The PDK used here is IHP SG13G2 with a modified .lib file: the timing, capacitance and power values were changed, while the .lef, .gds and wire RC files are unchanged. All results below are for the modified .lib, and differ from what the original PDK gives.

==> src/rtl/bp_pkg.sv <==
// bp_pkg: counter encodings, FSM states and the saturating counter step shared by the PHT controller.
package bp_pkg;

   localparam logic [1:0] SNT = 2'b00;
   localparam logic [1:0] WNT = 2'b01;
   localparam logic [1:0] WT  = 2'b10;
   localparam logic [1:0] ST  = 2'b11;

   typedef enum logic {INIT = 1'b0, RUN = 1'b1} state_e;

   function automatic logic [1:0] sat_next(input logic [1:0] cnt, input logic taken);
      return taken ? ((cnt == ST) ? ST : cnt + 2'd1) : ((cnt == SNT) ? SNT : cnt - 2'd1);
   endfunction

endpackage

==> src/rtl/bp_pht.sv <==
// bp_pht: 2**IDX_W x 2-bit predictor storage, one synchronous read port (old data on collision) and one write port.
module bp_pht import bp_pkg::*; #(
   parameter int IDX_W = 4
) (
   input  logic             clk,
   input  logic [IDX_W-1:0] rd_idx,
   output logic [1:0]       rd_data,
   input  logic             we,
   input  logic             wr_init,
   input  logic [IDX_W-1:0] wr_idx,
   input  logic [1:0]       wr_data,
   input  logic             wr_taken
);

   logic [1:0] mem [2**IDX_W];
   logic [1:0] rd_data_q, rd_data_d;

   always_comb rd_data_d = mem[rd_idx];

   // the update step is applied in place so the lookup port stays free for fetch
   always_ff @(posedge clk) begin
      rd_data_q <= rd_data_d;
      if (we) mem[wr_idx] <= wr_init ? wr_data : sat_next(mem[wr_idx], wr_taken);
   end

   assign rd_data = rd_data_q;

endmodule

==> src/rtl/bp_pht_controller.sv <==
// bp_pht_controller: gshare PHT sequencer -- init walk, lookup/update arbitration, GHR and mispredict count.
module bp_pht_controller import bp_pkg::*; #(
   parameter int         IDX_W      = 4,
   parameter logic [1:0] INIT_STATE = WNT,
   parameter int         CNT_W      = 8
) (
   input  logic             clk,
   input  logic             reset,
   input  logic             flush,
   input  logic             lookup_valid,
   input  logic [IDX_W-1:0] lookup_pc,
   output logic             predict_valid,
   output logic             predict,
   output logic [IDX_W-1:0] predict_idx,
   input  logic             update_valid,
   output logic             update_ready,
   input  logic [IDX_W-1:0] update_idx,
   input  logic             update_taken,
   input  logic             update_predicted,
   output logic             busy,
   output logic [CNT_W-1:0] mispredict_cnt
);

   localparam logic [IDX_W-1:0] LAST    = '1;
   localparam logic [IDX_W-1:0] PTR_ONE = IDX_W'(1);
   localparam logic [CNT_W-1:0] CNT_ONE = CNT_W'(1);

   state_e           state_q, state_d;
   logic [IDX_W-1:0] ptr_q, ptr_d, ghr_q, ghr_d, pidx_q, pidx_d, look_idx;
   logic [CNT_W-1:0] mis_q, mis_d;
   logic             pv_q, pv_d, look_fire, upd_fire, walking;
   logic [1:0]       rd_data;

   // a flush cycle swallows any lookup or update presented with it
   always_comb begin
      walking   = (state_q == INIT);
      look_idx  = lookup_pc ^ ghr_q;
      look_fire = !walking && lookup_valid && !flush;
      upd_fire  = !walking && update_valid && !flush;
      state_d   = flush ? INIT : (walking && ptr_q == LAST) ? RUN : state_q;
      ptr_d     = (flush || !walking) ? '0 : ptr_q + PTR_ONE;
      ghr_d     = flush ? '0 : upd_fire ? {ghr_q[IDX_W-2:0], update_taken} : ghr_q;
      pv_d      = look_fire;
      pidx_d    = look_fire ? look_idx : pidx_q;
      mis_d     = (upd_fire && update_taken != update_predicted && mis_q != '1) ? mis_q + CNT_ONE : mis_q;
   end

   always_ff @(posedge clk) begin
      if (reset) begin
         state_q <= INIT;
         ptr_q   <= '0;
         ghr_q   <= '0;
         pv_q    <= 1'b0;
         pidx_q  <= '0;
         mis_q   <= '0;
      end else begin
         state_q <= state_d;
         ptr_q   <= ptr_d;
         ghr_q   <= ghr_d;
         pv_q    <= pv_d;
         pidx_q  <= pidx_d;
         mis_q   <= mis_d;
      end
   end

   bp_pht #(.IDX_W(IDX_W)) u_pht (
      .clk      (clk),
      .rd_idx   (look_idx),
      .rd_data  (rd_data),
      .we       (walking || upd_fire),
      .wr_init  (walking),
      .wr_idx   (walking ? ptr_q : update_idx),
      .wr_data  (INIT_STATE),
      .wr_taken (update_taken)
   );

   assign predict_valid  = pv_q;
   assign predict        = pv_q & rd_data[1];
   assign predict_idx    = pidx_q;
   assign busy           = walking;
   assign update_ready   = !walking;
   assign mispredict_cnt = mis_q;

endmodule
==> config.mk <==
export PLATFORM = ihp-sg13g2
export DESIGN_NAME = bp_pht_controller
export DESIGN_NICKNAME = d
export VERILOG_FILES = /design/src/rtl/bp_pkg.sv /design/src/rtl/bp_pht.sv /design/src/rtl/bp_pht_controller.sv
export SDC_FILE = /design/constraint.sdc
export NUM_CORES = 1
export LEC_CHECK = 0
export BUFFER_PORTS_ARGS = -buffer_cell sg13g2_buf_2
export CAP_MARGIN = 20
export CORE_MARGIN = 30
export CORE_UTILIZATION = 55
export CTS_CLUSTER_SIZE = 7
export DETAILED_ROUTE_END_ITERATION = 16
export LIB_FILES = /design/modified/sg13g2_stdcell_typ_1p20V_25C.lib
export PLACE_DENSITY = 0.76
export SYNTH_ARGS = -nofsm -noshare
export SYNTH_HDL_FRONTEND = slang
export SYNTH_SLANG_ARGS = --single-unit
==> constraint.sdc <==
create_clock -name clk -period 4.6 [get_ports clk]
set_clock_uncertainty 0.05 [all_clocks]
set_input_delay 0.23 -clock clk [delete_from_list [all_inputs] [get_ports clk]]
set_output_delay 0.23 -clock clk [all_outputs]
set_load 0.01 [all_outputs]
==> ihp-sg13g2_excerpts/config.mk <==
# Some lines of ihp-sg13g2/config.mk
# A value set with ?= is a default, which the design's own settings replace.
export DONT_USE_CELLS += \
sg13g2_lgcp_1 \
sg13g2_sighold \
sg13g2_slgcp_1 \
sg13g2_dfrbp_2
export IO_PLACER_V ?= Metal2
export IO_PLACER_H ?= Metal3
export MIN_ROUTING_LAYER    ?= Metal2
export MAX_ROUTING_LAYER    ?= Metal5
==> ihp-sg13g2_excerpts/tech.lef <==
# Some lines of ihp-sg13g2/lef/sg13g2_tech.lef
LAYER Metal1
  TYPE ROUTING ;
  DIRECTION HORIZONTAL ;
  PITCH 0.42 ;
  WIDTH 0.16 ;
END Metal1
LAYER Metal2
  TYPE ROUTING ;
  DIRECTION VERTICAL ;
  PITCH 0.48 ;
  WIDTH 0.20 ;
END Metal2
LAYER Metal3
  TYPE ROUTING ;
  DIRECTION HORIZONTAL ;
  PITCH 0.42 ;
  WIDTH 0.20 ;
END Metal3
LAYER Metal4
  TYPE ROUTING ;
  DIRECTION VERTICAL ;
  PITCH 0.48 ;
  WIDTH 0.20 ;
END Metal4
LAYER Metal5
  TYPE ROUTING ;
  DIRECTION HORIZONTAL ;
  PITCH 0.42 ;
  WIDTH 0.20 ;
END Metal5
# Some lines of ihp-sg13g2/lef/sg13g2_stdcell.lef
SITE CoreSite
  CLASS CORE ;
  SIZE 0.48 BY 3.78 ;
END CoreSite
==> ihp-sg13g2_excerpts/setRC.tcl <==
# Some lines of ihp-sg13g2/setRC.tcl
# kohm/um and pF/um, for estimates until the routed wires are extracted.
set_layer_rc -layer Metal2 -resistance 2.53519E-03 -capacitance 1.69121E-04
set_layer_rc -layer Metal3 -resistance 1.54329E-03 -capacitance 1.82832E-04
set_layer_rc -layer Metal4 -resistance 6.31424E-04 -capacitance 1.66454E-04
set_layer_rc -layer Metal5 -resistance 6.84051E-04 -capacitance 8.57431E-05
set_wire_rc -signal -resistance 2.07259E-03 -capacitance 1.73072E-04
set_wire_rc -clock -resistance 2.48603E-03 -capacitance 1.44812E-04
==> ihp-sg13g2_excerpts/modified/cells.lib <==
/* Modified .lib (not the original IHP SG13G2 values) */
/* Excerpt of the modified library that the flow read. It holds, for a selection of cell families,
   the type with the most instances after synthesis of the first run. Some cells of the worst setup
   path after synthesis of the first run are included. Delay tables are given for some arcs of that
   path, cut to the rows and columns near its slews and loads. Where several tables fit an arc's
   edges, the slowest sets its delay; tables that set no delay on this path are left out. The other
   tables are samples, cut to their first index points. Everything else is left out. */
/* /design/modified/sg13g2_stdcell_typ_1p20V_25C.lib (modified) */
library (sg13g2_stdcell_typ_1p20V_25C) {
  delay_model : table_lookup;
  capacitive_load_unit (1,pf);
  leakage_power_unit : "1pW";
  time_unit : "1ns";
  voltage_unit : "1V";
  nom_voltage : 1.2;
  power_lut_template (POWER_7x7ds1) {
    variable_1 : input_transition_time;
    variable_2 : total_output_net_capacitance;
  }
  lu_table_template (TIMING_DELAY_7x7ds1) {
    variable_1 : input_net_transition;
    variable_2 : total_output_net_capacitance;
  }
  power_lut_template (passive_POWER_7x1ds1) {
    variable_1 : input_transition_time;
  }
  cell (sg13g2_a21oi_2) {
    area : 14.5152;
    pin (Y) {
      direction : "output";
      function : "!((A1*A2)+B1)";
      timing () {
        related_pin : "A2";
        timing_sense : negative_unate;
        timing_type : combinational;
        cell_fall (TIMING_DELAY_7x7ds1) {
          index_1 ("0.0186, 0.0966");
          index_2 ("0.001, 0.0468");
          values ( \
            "0.0386888, 0.131029", \
            "0.0652655, 0.166546" \
          );
        }
      }
    }
    pin (A1) {
      direction : "input";
      capacitance : 0.00587117;
      rise_capacitance : 0.00581569;
      fall_capacitance : 0.00592664;
    }
    pin (A2) {
      direction : "input";
      capacitance : 0.00614108;
      rise_capacitance : 0.00623307;
      fall_capacitance : 0.00604909;
    }
    pin (B1) {
      direction : "input";
      capacitance : 0.00569651;
      rise_capacitance : 0.00583947;
      fall_capacitance : 0.00555355;
    }
  }
  cell (sg13g2_a22oi_1) {
    area : 10.8486;
    cell_leakage_power : 161.083;
    pin (Y) {
      direction : "output";
      function : "!((A1*A2)+(B1*B2))";
    }
    pin (A1) {
      direction : "input";
      capacitance : 0.00313465;
      rise_capacitance : 0.00311138;
      fall_capacitance : 0.00315792;
    }
    pin (A2) {
      direction : "input";
      capacitance : 0.00312665;
      rise_capacitance : 0.00317853;
      fall_capacitance : 0.00307477;
    }
    pin (B1) {
      direction : "input";
      capacitance : 0.00306825;
      rise_capacitance : 0.0032068;
      fall_capacitance : 0.00292971;
    }
    pin (B2) {
      direction : "input";
      capacitance : 0.00304554;
      rise_capacitance : 0.00310958;
      fall_capacitance : 0.00298152;
    }
  }
  cell (sg13g2_and2_1) {
    area : 9.072;
    cell_leakage_power : 125.225;
    pin (X) {
      direction : "output";
      function : "(A*B)";
      timing () {
        related_pin : "A";
        timing_sense : positive_unate;
        timing_type : combinational;
        cell_rise (TIMING_DELAY_7x7ds1) {
          index_1 ("0.0186, 0.0966");
          index_2 ("0.001, 0.0234, 0.039");
          values ( \
            "0.079557, 0.162098, 0.214542", \
            "0.118185, 0.201894, 0.254246" \
          );
        }
      }
    }
    pin (A) {
      direction : "input";
      capacitance : 0.00256799;
      rise_capacitance : 0.00256981;
      fall_capacitance : 0.00256615;
    }
    pin (B) {
      direction : "input";
      capacitance : 0.00256148;
      rise_capacitance : 0.00261539;
      fall_capacitance : 0.00250757;
    }
  }
  cell (sg13g2_buf_1) {
    area : 7.2576;
    cell_leakage_power : 93.7694;
    pin (X) {
      direction : "output";
      function : "A";
    }
    pin (A) {
      direction : "input";
      capacitance : 0.00242183;
      rise_capacitance : 0.00245322;
      fall_capacitance : 0.00239043;
    }
  }
  cell (sg13g2_buf_8) {
    area : 23.5872;
    pin (X) {
      direction : "output";
      function : "A";
      timing () {
        related_pin : "A";
        timing_sense : positive_unate;
        timing_type : combinational;
        cell_fall (TIMING_DELAY_7x7ds1) {
          index_1 ("0.0186, 0.0966");
          index_2 ("0.001, 0.1872");
          values ( \
            "0.0832139, 0.169731", \
            "0.132261, 0.220375" \
          );
        }
      }
    }
    pin (A) {
      direction : "input";
      capacitance : 0.00916538;
      rise_capacitance : 0.00931847;
      fall_capacitance : 0.00901231;
    }
  }
  cell (sg13g2_dfrbpq_1) {
    area : 48.9888;
    cell_leakage_power : 791.3;
    pin (Q) {
      direction : "output";
      function : "IQ";
      timing () {
        related_pin : "CLK";
        timing_sense : non_unate;
        timing_type : rising_edge;
        cell_fall (TIMING_DELAY_7x7ds1) {
          index_1 ("0.0186, 0.0966");
          index_2 ("0.001, 0.0234, 0.039");
          values ( \
            "0.145028, 0.196571, 0.229107", \
            "0.18038, 0.232042, 0.264707" \
          );
        }
      }
    }
    pin (CLK) {
      direction : "input";
      capacitance : 0.00249271;
      rise_capacitance : 0.00267242;
      fall_capacitance : 0.00228306;
      internal_power () {
        rise_power (passive_POWER_7x1ds1) {
          index_1 ("0.0186, 0.0966");
          values ( \
            "0.0227564, 0.0219606" \
          );
        }
      }
    }
    pin (D) {
      direction : "input";
      capacitance : 0.00127766;
      rise_capacitance : 0.00126858;
      fall_capacitance : 0.00128675;
    }
    pin (RESET_B) {
      direction : "input";
      capacitance : 0.00457799;
      rise_capacitance : 0.00458693;
      fall_capacitance : 0.00457054;
    }
    ff (IQ,IQN) {
      clear : "RESET_B'";
      clocked_on : "CLK";
      next_state : "D";
    }
  }
  cell (sg13g2_inv_1) {
    area : 5.4432;
    cell_leakage_power : 113.406;
    pin (Y) {
      direction : "output";
      function : "!(A)";
      timing () {
        related_pin : "A";
        timing_sense : negative_unate;
        timing_type : combinational;
        cell_rise (TIMING_DELAY_7x7ds1) {
          index_1 ("0.0186, 0.0966");
          index_2 ("0.001, 0.0234, 0.039");
          values ( \
            "0.0335205, 0.138382, 0.208863", \
            "0.0649284, 0.207628, 0.280917" \
          );
        }
      }
    }
    pin (A) {
      direction : "input";
      capacitance : 0.00364166;
      rise_capacitance : 0.00370738;
      fall_capacitance : 0.00357595;
    }
  }
  cell (sg13g2_mux2_1) {
    area : 18.144;
    pin (X) {
      direction : "output";
      function : "(!S*A0)+(S*A1)";
      timing () {
        related_pin : "S";
        timing_sense : negative_unate;
        timing_type : combinational;
        when : "(A0 * !A1)";
        cell_rise (TIMING_DELAY_7x7ds1) {
          index_1 ("0.0186, 0.0966, 0.174");
          index_2 ("0.001, 0.0234");
          values ( \
            "0.167565, 0.267966", \
            "0.215851, 0.316403", \
            "0.245881, 0.346395" \
          );
        }
      }
    }
    pin (A0) {
      direction : "input";
      capacitance : 0.00316983;
      rise_capacitance : 0.00321823;
      fall_capacitance : 0.00312141;
    }
    pin (A1) {
      direction : "input";
      capacitance : 0.00328846;
      rise_capacitance : 0.00333667;
      fall_capacitance : 0.00324024;
    }
    pin (S) {
      direction : "input";
      capacitance : 0.00575735;
      rise_capacitance : 0.00581011;
      fall_capacitance : 0.00570459;
    }
  }
  cell (sg13g2_mux4_1) {
    area : 38.1024;
    cell_leakage_power : 776.508;
    pin (X) {
      direction : "output";
      function : "(A0*(!S0*!S1))+(A1*(S0*!S1))+(A2*(!S0*S1))+(A3*(S0*S1))";
    }
    pin (A0) {
      direction : "input";
      capacitance : 0.00317194;
      rise_capacitance : 0.0032215;
      fall_capacitance : 0.00312237;
    }
    pin (A1) {
      direction : "input";
      capacitance : 0.0031461;
      rise_capacitance : 0.00319263;
      fall_capacitance : 0.00309959;
    }
    pin (A2) {
      direction : "input";
      capacitance : 0.0031704;
      rise_capacitance : 0.00321799;
      fall_capacitance : 0.0031228;
    }
    pin (A3) {
      direction : "input";
      capacitance : 0.0032408;
      rise_capacitance : 0.00328706;
      fall_capacitance : 0.00319453;
    }
    pin (S0) {
      direction : "input";
      capacitance : 0.00940361;
      rise_capacitance : 0.011207;
      fall_capacitance : 0.00760027;
    }
    pin (S1) {
      direction : "input";
      capacitance : 0.00572058;
      rise_capacitance : 0.00578356;
      fall_capacitance : 0.00565759;
    }
  }
  cell (sg13g2_nand2_1) {
    area : 7.2576;
    cell_leakage_power : 70.6837;
    pin (Y) {
      direction : "output";
      function : "!(A*B)";
    }
    pin (A) {
      direction : "input";
      capacitance : 0.00360741;
      rise_capacitance : 0.00365955;
      fall_capacitance : 0.00355528;
    }
    pin (B) {
      direction : "input";
      capacitance : 0.00372265;
      rise_capacitance : 0.00387004;
      fall_capacitance : 0.00357525;
    }
  }
  cell (sg13g2_nand3_1) {
    area : 9.072;
    pin (Y) {
      direction : "output";
      function : "!(A*B*C)";
      timing () {
        related_pin : "B";
        timing_sense : negative_unate;
        timing_type : combinational;
        cell_fall (TIMING_DELAY_7x7ds1) {
          index_1 ("0.0186, 0.0966");
          index_2 ("0.001, 0.0234");
          values ( \
            "0.0629115, 0.222599", \
            "0.0935751, 0.263217" \
          );
        }
      }
    }
    pin (A) {
      direction : "input";
      capacitance : 0.00359971;
      rise_capacitance : 0.00364467;
      fall_capacitance : 0.00355475;
    }
    pin (B) {
      direction : "input";
      capacitance : 0.00376186;
      rise_capacitance : 0.00389364;
      fall_capacitance : 0.00363009;
    }
    pin (C) {
      direction : "input";
      capacitance : 0.00372396;
      rise_capacitance : 0.00387531;
      fall_capacitance : 0.00357261;
    }
  }
  cell (sg13g2_nor2_1) {
    area : 7.2576;
    cell_leakage_power : 139.311;
    pin (Y) {
      direction : "output";
      function : "!(A+B)";
      internal_power () {
        related_pin : "B";
        rise_power (POWER_7x7ds1) {
          index_1 ("0.0186, 0.0966");
          index_2 ("0.001, 0.0234");
          values ( \
            "0.00231879, 0.0027525", \
            "0.0022322, 0.00248956" \
          );
        }
      }
    }
    pin (A) {
      direction : "input";
      capacitance : 0.0035576;
      rise_capacitance : 0.00352425;
      fall_capacitance : 0.00359094;
    }
    pin (B) {
      direction : "input";
      capacitance : 0.0034153;
      rise_capacitance : 0.00350154;
      fall_capacitance : 0.00332905;
    }
  }
  cell (sg13g2_nor2b_1) {
    area : 9.072;
    pin (Y) {
      direction : "output";
      function : "!(A+!B_N)";
      timing () {
        related_pin : "B_N";
        timing_sense : positive_unate;
        timing_type : combinational;
        cell_fall (TIMING_DELAY_7x7ds1) {
          index_1 ("0.0186, 0.0966");
          index_2 ("0.001, 0.0234");
          values ( \
            "0.0695359, 0.133244", \
            "0.108942, 0.174044" \
          );
        }
      }
    }
    pin (A) {
      direction : "input";
      capacitance : 0.00342047;
      rise_capacitance : 0.00350693;
      fall_capacitance : 0.00333401;
    }
    pin (B_N) {
      direction : "input";
      capacitance : 0.00265114;
      rise_capacitance : 0.00268647;
      fall_capacitance : 0.00261582;
    }
  }
  cell (sg13g2_o21ai_1) {
    area : 9.072;
    cell_leakage_power : 139.304;
    pin (Y) {
      direction : "output";
      function : "!((A1+A2)*B1)";
      timing () {
        related_pin : "B1";
        timing_sense : negative_unate;
        timing_type : combinational;
        when : "(!A1 * A2)";
        cell_rise (TIMING_DELAY_7x7ds1) {
          index_1 ("0.0966, 0.174");
          index_2 ("0.001, 0.0234");
          values ( \
            "0.0654895, 0.192905", \
            "0.0818911, 0.24032" \
          );
        }
      }
      internal_power () {
        related_pin : "B1";
        rise_power (POWER_7x7ds1) {
          index_1 ("0.0186, 0.0966, 0.174");
          index_2 ("0.001, 0.0234, 0.039");
          values ( \
            "0.00182971, 0.00238457, 0.00237633", \
            "0.00166401, 0.00212956, 0.00217166", \
            "0.00182421, 0.00197327, 0.00212059" \
          );
        }
      }
    }
    pin (A1) {
      direction : "input";
      capacitance : 0.00340527;
      rise_capacitance : 0.00349882;
      fall_capacitance : 0.00331171;
    }
    pin (A2) {
      direction : "input";
      capacitance : 0.00337401;
      rise_capacitance : 0.00356282;
      fall_capacitance : 0.0031852;
    }
    pin (B1) {
      direction : "input";
      capacitance : 0.00324173;
      rise_capacitance : 0.00333262;
      fall_capacitance : 0.00315084;
    }
  }
  cell (sg13g2_or2_1) {
    area : 9.072;
    cell_leakage_power : 180.385;
    pin (X) {
      direction : "output";
      function : "(A+B)";
      timing () {
        related_pin : "A";
        timing_sense : positive_unate;
        timing_type : combinational;
        cell_rise (TIMING_DELAY_7x7ds1) {
          index_1 ("0.0186, 0.0966, 0.174");
          index_2 ("0.001, 0.0234");
          values ( \
            "0.05073, 0.110107", \
            "0.0841774, 0.144025", \
            "0.105747, 0.166378" \
          );
        }
      }
    }
    pin (A) {
      direction : "input";
      capacitance : 0.00259219;
      rise_capacitance : 0.00258227;
      fall_capacitance : 0.0026021;
    }
    pin (B) {
      direction : "input";
      capacitance : 0.00241198;
      rise_capacitance : 0.00246641;
      fall_capacitance : 0.00235753;
    }
  }
  cell (sg13g2_tiehi) {
    area : 7.2576;
    cell_leakage_power : 60.3887;
    pin (L_HI) {
      direction : "output";
      function : "1";
    }
  }
  cell (sg13g2_xor2_1) {
    area : 14.5152;
    cell_leakage_power : 341.911;
    pin (X) {
      direction : "output";
      function : "(A^B)";
      timing () {
        related_pin : "A";
        timing_sense : non_unate;
        timing_type : combinational;
        cell_rise (TIMING_DELAY_7x7ds1) {
          index_1 ("0.0186, 0.0966, 0.174");
          index_2 ("0.001, 0.0234, 0.039");
          values ( \
            "0.0763441, 0.247867, 0.365343", \
            "0.113541, 0.290897, 0.408755", \
            "0.136305, 0.327119, 0.445964" \
          );
        }
      }
    }
    pin (A) {
      direction : "input";
      capacitance : 0.00706668;
      rise_capacitance : 0.00715079;
      fall_capacitance : 0.00698256;
    }
    pin (B) {
      direction : "input";
      capacitance : 0.0063168;
      rise_capacitance : 0.00641663;
      fall_capacitance : 0.00621697;
    }
  }
}
# results with the modified .lib
### The excerpt's cells in the synthesized netlist of the first run

Instances and area
* dfrbpq_1: count 55, total area 2694.4 um^2
* nor2_1: count 51, total area 370.1 um^2
* o21ai_1: count 34, total area 308.4 um^2
* nor2b_1: count 28, total area 254.0 um^2
* nand2_1: count 23, total area 166.9 um^2
* and2_1: count 15, total area 136.1 um^2
* a22oi_1: count 14, total area 151.9 um^2
* a21oi_2: count 12, total area 174.2 um^2
* buf_1: count 11, total area 79.8 um^2
* inv_1: count 10, total area 54.4 um^2
* mux4_1: count 8, total area 304.8 um^2
* xor2_1: count 8, total area 116.1 um^2
* mux2_1: count 7, total area 127.0 um^2
* nand3_1: count 7, total area 63.5 um^2
* buf_8: count 2, total area 47.2 um^2
* or2_1: count 1, total area 9.1 um^2
* tiehi: count 1, total area 7.3 um^2
* other types (13): count 69, total area 765.7 um^2
* all cells: count 356, total area 5831.0 um^2

### Worst setup path after synthesis of the first run, arc by arc

OpenSTA, ideal clock, no wires.

* path type: register -> register
* launch clock arrival: 0.0000 ns

Arc by arc
* dfrbpq_1: pins CLK->Q, transitions rise->fall, input slew 0.0000 ns, fanout 2, load 0.0190 pF, arc delay 0.1780 ns, arrival at the output 0.1780 ns
* buf_8: pins A->X, transitions fall->fall, input slew 0.0622 ns, fanout 9, load 0.0317 pF, arc delay 0.1250 ns, arrival at the output 0.3030 ns
* mux2_1: pins S->X, transitions fall->rise, input slew 0.0380 ns, fanout 1, load 0.0041 pF, arc delay 0.1936 ns, arrival at the output 0.4966 ns
* buf_4: pins A->X, transitions rise->rise, input slew 0.0512 ns, fanout 8, load 0.0646 pF, arc delay 0.1855 ns, arrival at the output 0.6822 ns
* mux4_1: pins S0->X, transitions rise->fall, input slew 0.1057 ns, fanout 1, load 0.0026 pF, arc delay 0.3527 ns, arrival at the output 1.0348 ns
* nor2b_1: pins B_N->Y, transitions fall->fall, input slew 0.0546 ns, fanout 1, load 0.0056 pF, arc delay 0.1008 ns, arrival at the output 1.1357 ns
* a21oi_2: pins B1->Y, transitions fall->rise, input slew 0.0599 ns, fanout 2, load 0.0069 pF, arc delay 0.0686 ns, arrival at the output 1.2043 ns
* nand3_1: pins B->Y, transitions rise->fall, input slew 0.0612 ns, fanout 2, load 0.0092 pF, arc delay 0.1401 ns, arrival at the output 1.3444 ns
* o21ai_1: pins B1->Y, transitions fall->rise, input slew 0.1250 ns, fanout 1, load 0.0041 pF, arc delay 0.0909 ns, arrival at the output 1.4353 ns
* buf_4: pins A->X, transitions rise->rise, input slew 0.1107 ns, fanout 7, load 0.0373 pF, arc delay 0.1957 ns, arrival at the output 1.6310 ns
* buf_16: pins A->X, transitions rise->rise, input slew 0.0746 ns, fanout 10, load 0.0623 pF, arc delay 0.1258 ns, arrival at the output 1.7567 ns
* a21oi_2: pins A2->Y, transitions rise->fall, input slew 0.0419 ns, fanout 1, load 0.0013 pF, arc delay 0.0472 ns, arrival at the output 1.8040 ns

* arrival: 1.8040 ns
* required time: 4.4306 ns
* setup slack: 2.6267 ns

# results with the modified .lib
==> flow_summary.yaml, run 1 <==
outcome:
  status: "finished clean"
sta:
  hold_viol: 0
  setup_viol: 0
  rsz0062_at_grt: "no"
  max_freq_ghz: 0.377
  fin_ws_ps: 1950
  final.period_utilization_pct: 57.6
  hold_slack_ps: 80.7
  max_slew_margin_pct: 76.1
  fin_setup_tns_ps: 0
  drv_fanout: 0
  tightestPinTransition_ps: 601
  period_minus_slack_ps: 2650
  drv_slew: 0
die:
  core_area_um2: 10500
  die_area_um2: 26600
  initial_core_util_pct: 55.6
  ios: 31
  tap_cells: 0
  rows: 27
  die_width_um: 163
  die_h_um: 163
yosys:
  syn-cell-area_um2: 5830
  synth_warnings: 1
  yosys_most_used_dff: "dfrbpq_1"
  synth.distinct_cells: 30
  synth_cells: 356
  ys_ff_latch: 55
  synth.yosys.seq_area_share_pct: 46.2
  avgSynthCellArea_um2: 16.4
global_routing:
  antenna_found_initial: 0
  grt_overflow: 0
  grt_max_degree: 9
  grt_pass1_vias: 2717
  grt_pass1_wl_um: 17200
  gr-usage-all-layers_pct: 5.73
detailed_routing:
  via_count: 2734
  metal3_length_um: 4830
  drt-vias-per-instance: 5.97
  remaining_drc_errors: 0
  ant_nets: 0
  drt-pass1-iter-count: 5
  metal2_length_um: 5700
  metal4_length_um: 409
  first_iter_violations: 122
  wl_per_cell_um: 23.9
  drt-total-wl_um: 11000
run:
  drv_cap: 0
setup_path:
  worstPathArrival_ps: 2820
  r2r_cells: 9
  critPathKind: "reg2reg"
  critical_path.startpoint_type: "flop"
  r2r_slack_ps: 1950
  crit_fanout: 8
  endpoint_kind: "flop"
  worstPathRequired_ps: 4770
  r2r-end: "u_pht.mem[10][0]"
  rr_startpoint: "state_q"
placed_design:
  numPortBuffers: 30
  place.gp.congestion: 0.498
  postPlaceCellArea_um2: 6460
  dpl_worst_slack_ps: 1990
  dp_hpwl_um: 8740
clocking:
  cts-buffers-inserted: 9
  cts_sinks: 55
  cts_resized: 0
  clockRootBuffer: "buf_4"
  cts_htree_levels: 3
  clk_latency_ps: 340
  postCtsHoldBufs: 0
  cts_tree: "done"
  clockBufferDepth: 2
  path_clk_slew_ps: 60
  postCtsSetupBuffers: 0
layout:
  n_fill_cell: 538
  multi_input_area_um2: 2850
  finalInstanceArea_um2: 6600
  diodes: 0
  regArea_um2: 2690
  layout.nets: 474
  area_growth_pct: 13.2
  drive_gt1_share_pct: 12.2
min_path:
  hp-start: "reset"
  hp-class: "in2reg"
  hold_path_end: "predict_valid"
  hold-path-cell-count: 2
power:
  fin_total_pwr_mw: 1.62
  leakage_nw: 303
  power_density_nw_per_um2: 246
  irDropWorstVdd_mv: 2.32
## sequential cells by signal, summed over array words and instances (netlist names)
signal	count
u_pht.mem	32
mispredict_cnt	8
ghr_q	4
predict_idx	4
ptr_q	4
predict_valid	1
state_q	1
u_pht.rd_data	1
## per-stage QoR
stage / utilization, % / std cells
5_1_grt: 63.0 / 458
3_3_place_gp: 61.6 / 448
6_report: 63.0 / 458
3_5_place_dp: 61.6 / 448
4_1_cts: 63.0 / 458
2_1_floorplan: - / 410
## worst max-delay path, cell delays in order (launching register included)
cell and delay [ps]:
dfrbpq_1 200, buf_1 280, mux2_1 560, mux4_1 480, nor2b_1 110, a21oi_2 90, nand3_1 160, o21ai_1 140
buf_1 350, a21oi_1 120
## placed cells by master (no fill, tap or decap), types with 3 or more instances in the layout
| cell | count |
|---|---|
| a21o_1 | 6 |
| nand2_1 | 23 |
| nand2b_1 | 9 |
| buf_1 | 27 |
| mux4_1 | 8 |
| tiehi | 55 |
| nor3_1 | 16 |
| buf_4 | 9 |
| nand4_1 | 3 |
| nand3_1 | 7 |
| inv_1 | 10 |
| nor2_1 | 51 |
| xor2_1 | 8 |
| a21oi_1 | 14 |
| a21oi_2 | 12 |
| nor2b_1 | 28 |
| xnor2_1 | 5 |
| buf_2 | 31 |
| mux2_1 | 7 |
| nand3b_1 | 5 |
| dfrbpq_1 | 55 |
| o21ai_1 | 34 |
| a22oi_1 | 14 |
| and2_1 | 15 |
## cell type report
| type | instances | area share [%] |
|---|---|---|
| Multi-Input combinational cell | 271 | 43.1 |
| Sequential cell | 55 | 40.8 |
| Timing Repair Buffer | 57 | 7.09 |
| Tie cell | 55 | 6.05 |
| Clock buffer | 10 | 2.12 |
| Inverter | 10 | 0.824 |
## routing by layer
metal / share of wire (%) / global-route usage [%] / vias up
Metal1: - / - / 1418
Metal2: 52 / 14.4 / 1243
Metal3: 44 / 8.97 / 69
Metal4: 3.7 / 0.102 / 4
Metal5: 0.17 / 0 / -
## Yosys cell counts (3+ instances only)
cell / count / area [um2]
buf_2: 3 / 27.2
xnor2_1: 5 / 72.6
and2_1: 15 / 136
a21oi_1: 14 / 127
mux4_1: 8 / 305
xor2_1: 8 / 116
nand2b_1: 9 / 81.6
nor3_1: 16 / 145
a21oi_2: 12 / 174
dfrbpq_1: 55 / 2690
nand3_1: 7 / 63.5
o21ai_1: 34 / 308
a22oi_1: 14 / 152
nor2_1: 51 / 370
nand2_1: 23 / 167
nand4_1: 3 / 32.7
nand3b_1: 5 / 63.5
a21o_1: 6 / 76.2
nor2b_1: 28 / 254
buf_1: 11 / 79.8
mux2_1: 7 / 127
inv_1: 10 / 54.4
## kinds of logic (layout without fill, tap and decap cells)
group / after synthesis / count (layout) / share of synthesized area (%)
DFF: 55 / 55 / 46.2
muxes: 15 / 15 / 7.41
buffers and inverters: 29 / 77 / 4.85
and+or+nand+nor: 163 / 163 / 23.8
other: 1 / 55 / 0.124
xor gates and xnor gates: 13 / 13 / 3.24
AOI/OAI and AO/OA: 80 / 80 / 14.4
## power by group
group | switching (mW) | internal [mW] | total, mW
Clock | 0.0954 | 0.136 | 0.231
Sequential | 0.00298 | 1.33 | 1.33
Combinational | 0.0288 | 0.0294 | 0.0583
Total | 0.127 | 1.50 | 1.62
## worst max-delay path by stage
stage / start / depth (start not counted) / endpoint / slack [ps]
after global placement: state_q / 9 / u_pht.mem[11][0] / 2040
final: state_q / 9 / u_pht.mem[10][0] / 1950
after global routing: state_q / 9 / u_pht.mem[10][0] / 1770
after floorplan: state_q / 11 / u_pht.mem[0][0] / 2630
after CTS: state_q / 9 / u_pht.mem[10][0] / 1960
after detailed placement: state_q / 9 / u_pht.mem[10][0] / 1990
Power figures use the tool's default switching activity.
==> run 2, diff against run 1 <==
clock period = 2.7 ns   (was 4.6 ns; I/O delays follow)
# results with the modified .lib
==> run 2 against run 1 <==
  * Clock-buffer cell count unchanged
  * Non-clock buffer count increased by 2
  * Die area unchanged
  * First-iteration DRC count increased by 70%
  * Critical path type unchanged
  * Critical endpoint is now u_pht.mem[13][0]
  * Highest routed layer is now Metal4
==> flow_summary.yaml, run 2 (synthesis gave the netlist of run 1 again) <==
die:
  rows: 27
  core_area_um2: 10500
  ios: 31
  initial_core_util_pct: 55.6
  die_area_um2: 26600
  die_width_um: 163
  die_h_um: 163
  tap_cells: 0
global_routing:
  grt_pass1_wl_um: 16900
  antenna_found_initial: 0
  grt_overflow: 0
  grt_max_degree: 9
  gr-usage-all-layers_pct: 5.62
  grt_pass1_vias: 2733
layout:
  diodes: 0
  drive_gt1_share_pct: 12.2
  top_register: "u_pht.mem"
  final_cell_mix: "dfrbpq_1, tiehi, nor2_1"
  area_growth_pct: 13.6
  largest_reg_flops: 32
  finalInstanceArea_um2: 6630
  layout.nets: 476
  n_fill_cell: 569
placed_design:
  postPlaceCellArea_um2: 6470
  place.gp.congestion: 0.501
  dpl_worst_slack_ps: 309
  dp_hpwl_um: 8610
  numPortBuffers: 30
clocking:
  cts_resized: 0
  cts-buffers-inserted: 9
  path_clk_slew_ps: 70
  cts_htree_levels: 3
  clk_latency_ps: 330
  clockBufferDepth: 2
  cts_sinks: 55
  clockRootBuffer: "buf_4"
  cts_tree: "done"
power:
  fin_total_pwr_mw: 2.76
  irDropWorstVdd_mv: 4.48
  power_density_nw_per_um2: 417
  leakage_nw: 297
sta:
  period_minus_slack_ps: 2430
  final.period_utilization_pct: 90.2
  hold_viol: 0
  setup_viol: 0
  drv_slew: 0
  rsz0062_at_grt: "no"
  fin_ws_ps: 265
  hold_slack_ps: 81.6
  max_slew_margin_pct: 77.6
  drv_fanout: 0
  tightestPinTransition_ps: 562
  fin_setup_tns_ps: 0
  max_freq_ghz: 0.411
setup_path:
  crit_slowest_cell: "buf_1"
  max_stage_delay_ps: 320
  crit_path_frequent_cell: "buf_1"
  path_cells: "buf_1, buf_1, buf_1, nor2b_1, a22oi_1, nand2b_1, and4_1, o21ai_1, buf_1, a21oi_1"
  critical_path.startpoint_type: "flop"
  worstPathRequired_ps: 2860
  crit_fanout: 8
  critPathKind: "reg2reg"
  path_buf_inv: 4
  cp_top_family: "buffers and inverters"
  endpoint_kind: "flop"
  worstPathArrival_ps: 2590
detailed_routing:
  remaining_drc_errors: 0
  via_count: 2686
  first_iter_violations: 208
  drt-vias-per-instance: 5.84
  metal3_length_um: 4750
  drt-pass1-iter-count: 4
  metal2_length_um: 5660
  metal4_length_um: 370
  drt-total-wl_um: 10800
  wl_per_cell_um: 23.4
  ant_nets: 0
outcome:
  status: "finished clean"
run:
  drv_cap: 0
min_path:
  hp-class: "in2reg"
-- run 2: power by group --
group | internal (mW) | switching [mW]
combinational | 0.0516 | 0.0486
sequential | 2.27 | 0.00423
clock | 0.231 | 0.159
-- run 2: what timing repair did --
item	CTS	global route
hold endpoints to repair	5	0
hold buffers	1	0
setup buffers	0	0
-- run 2: per-layer routing --
metal | global-route usage, % | vias up | share of wire, %
Metal3 | 8.81 | 67 | 44
Metal1 | - | 1428 | -
Metal2 | 14.3 | 1191 | 52
Metal4 | 0 | 0 | 3.4
Metal5 | 0 | - | 0
-- run 2: metrics by stage --
step | util, % | cells
floorplan | - | 410
global placement | 61.7 | 449
detailed placement | 61.7 | 449
CTS | 63.2 | 460
global route | 63.2 | 460
finish | 63.2 | 460
-- run 2: layout make-up --
cell class / instances / area, um2 / area share (%)
inverters: 10 / 54.4 / 0.821
repair buffers: 59 / 492 / 7.42
flip-flops and latches: 55 / 2690 / 40.7
tie cells: 55 / 399 / 6.02
multi-input cells: 271 / 2850 / 43.0
clock buffers: 10 / 140 / 2.11
-- run 2: worst paths after layout --
path,slack (ps),end,cells past startpoint,start
max,270,u_pht.mem[13][0],10,state_q
min,80,u_pht.rd_data[1],3,lookup_pc[3]
max reg2reg,270,u_pht.mem[13][0],10,state_q
min reg2reg,260,mispredict_cnt[7],2,mispredict_cnt[7]
-- run 2: worst reg2reg max path, stage by stage, from the launching register on --
cell      delay (ps)
dfrbpq_1         230
buf_1            200
buf_1            220
buf_1            250
nor2b_1          200
a22oi_1          230
nand2b_1         180
and4_1           140
o21ai_1          150
buf_1            320
a21oi_1          140
==> run 3, diff against run 2 <==
clock period = 2.6 ns   (was 2.7 ns; I/O delays follow)
# results with the modified .lib
==> run 3 against run 2 <==
  * Register-to-register slack got worse by 70 ps
  * Cell count is the same
  * Sequential share of layout area about the same
  * Worst hold slack worse by 15 ps
  * Wire length is essentially flat
  * Die area is the same
  * Non-clock buffer count stayed put
  * Clock power grew 3%
  * Sequential power grew 4%
  * Sequential cell count is the same
  * Power rose by 3.8%
  * Utilization increased by 0.052 points
  * Critical endpoint is now u_pht.mem[4][1]
  * Largest power group unchanged
==> flow_summary.yaml, run 3 (synthesis gave the netlist of run 1 again) <==
layout:
  n_fill_cell: 568
  area_growth_pct: 13.7
  final_cell_mix: "dfrbpq_1, tiehi, nor2_1"
  diodes: 0
  regArea_um2: 2690
  top_register: "u_pht.mem"
  largest_reg_flops: 32
  layout.nets: 476
  final_util_pct: 63.3
  drive_gt1_share_pct: 12.8
  multi_input_area_um2: 2850
setup_path:
  startpoint: "state_q"
  r2r-end: "u_pht.mem[4][1]"
  rr_startpoint: "state_q"
  critPathKind: "reg2reg"
  cp-endpoint: "u_pht.mem[4][1]"
  crit_fanout: 8
  critical_path.startpoint_type: "flop"
  r2r_slack_ps: 190
  r2r_cells: 11
  worstPathArrival_ps: 2550
  endpoint_kind: "flop"
  worstPathRequired_ps: 2750
power:
  leakage_nw: 296
  power.share.sequential_pct: 82.3
  internal_power_mw: 2.65
  sw_frac_of_total_pct: 7.58
  power_density_nw_per_um2: 432
  combPwrFrac_pct: 3.7
  p_sw_uw: 217
  irDropWorstVdd_mv: 3.49
  p_clk_share_pct: 14.0
  fin_total_pwr_mw: 2.87
clocking:
  path_clk_slew_ps: 60
  postCtsSetupBuffers: 0
  clockBufferDepth: 2
  cts_sinks: 55
  cts_htree_levels: 3
  cts-buffers-inserted: 9
  clockRootBuffer: "buf_4"
  cts_tree: "done"
  clk_latency_ps: 330
placed_design:
  numPortBuffers: 30
  place.gp.congestion: 0.500
  dpl_worst_slack_ps: 164
  dp_hpwl_um: 8760
detailed_routing:
  via_count: 2726
  drt-pass1-iter-count: 4
  remaining_drc_errors: 0
  wl_per_cell_um: 23.4
  first_iter_violations: 169
  drt-total-wl_um: 10800
  drt-vias-per-instance: 5.93
  ant_nets: 0
die:
  die_area_um2: 26600
  initial_core_util_pct: 55.6
  ios: 31
  die_width_um: 163
  rows: 27
  core_area_um2: 10500
  tap_cells: 0
  die_h_um: 163
sta:
  tightestPinTransition_ps: 551
  fin_setup_tns_ps: 0
  max_freq_ghz: 0.416
  fin_ws_ps: 195
  hold_viol: 0
  drv_fanout: 0
  setup_viol: 0
  max_slew_margin_pct: 78.0
  final.period_utilization_pct: 92.5
  drv_slew: 0
  rsz0062_at_grt: "no"
  hold_slack_ps: 66.8
  period_minus_slack_ps: 2410
min_path:
  hp-class: "in2reg"
  hp-start: "lookup_valid"
global_routing:
  grt_pass1_vias: 2744
  grt_max_degree: 9
  grt_pass1_wl_um: 17100
  gr-usage-all-layers_pct: 5.63
  antenna_found_initial: 0
  grt_overflow: 0
run:
  drv_cap: 0
outcome:
  status: "finished clean"
[run 3: cell types whose count changed in the layout (fill, tap and decap cells not counted)]
cell and change:
buf_1 -3, buf_2 +3
[run 3: power by group through the flow]
| stage | Combinational (mW) | Clock [mW] | Sequential, mW |
|---|---|---|---|
| 2_1_floorplan | 0.0839 | 0 | 2.40 |
| 3_3_place_gp | 0.100 | 0 | 2.40 |
| 3_5_place_dp | 0.102 | 0 | 2.40 |
| 4_1_cts | 0.104 | 0.417 | 2.36 |
| 5_1_grt | 0.115 | 0.442 | 2.35 |
| 6_report | 0.106 | 0.401 | 2.36 |
[run 3: area by class of cell]
class / count / share of cell area (%)
sequential: 55 / 40.6
tie: 55 / 6.02
timing repair buffer: 59 / 7.50
multi-input combinational: 271 / 42.9
clock buffer: 10 / 2.11
inverter: 10 / 0.821
[run 3: worst min path at each step]
stage                         to  slack [ps]  depth (start not counted)
2_1_floorplan     predict_idx[0]         140                          1
3_3_place_gp      predict_idx[3]         240                          2
3_5_place_dp   mispredict_cnt[7]         250                          2
6_report          predict_idx[3]          70                          5
5_1_grt         u_pht.rd_data[1]          40                          3
4_1_cts           predict_idx[3]          50                          5
[run 3: stage by stage]
stage	cells	instance area, um2
2_1_floorplan	410	6220
3_3_place_gp	449	6470
3_5_place_dp	449	6470
4_1_cts	460	6630
5_1_grt	460	6630
6_report	460	6630
[run 3: metal layers]
metal / vias to the layer above / track usage, % / routed length [um]
Metal4: 0 / 0 / 564
Metal3: 95 / 8.57 / 4710
Metal1: 1428 / - / -
Metal5: - / 0 / 0
Metal2: 1203 / 14.6 / 5500
[run 3: repair_timing]
action / in CTS / in global routing
setup endpoints to repair: 0 / 16
endpoints found under the hold margin: 5 / 0
gates resized for setup: 0 / 2
hold buffers: 1 / 0
[run 3: critical path, cell delays in order (launching register included)]
cell and delay [ps]:
dfrbpq_1 260, buf_2 220, buf_1 210, buf_1 270, nor2_1 120, a22oi_1 260
nor2b_1 110, a21oi_2 80, nand3_1 160, a21oi_2 120, buf_1 250, o21ai_1 160
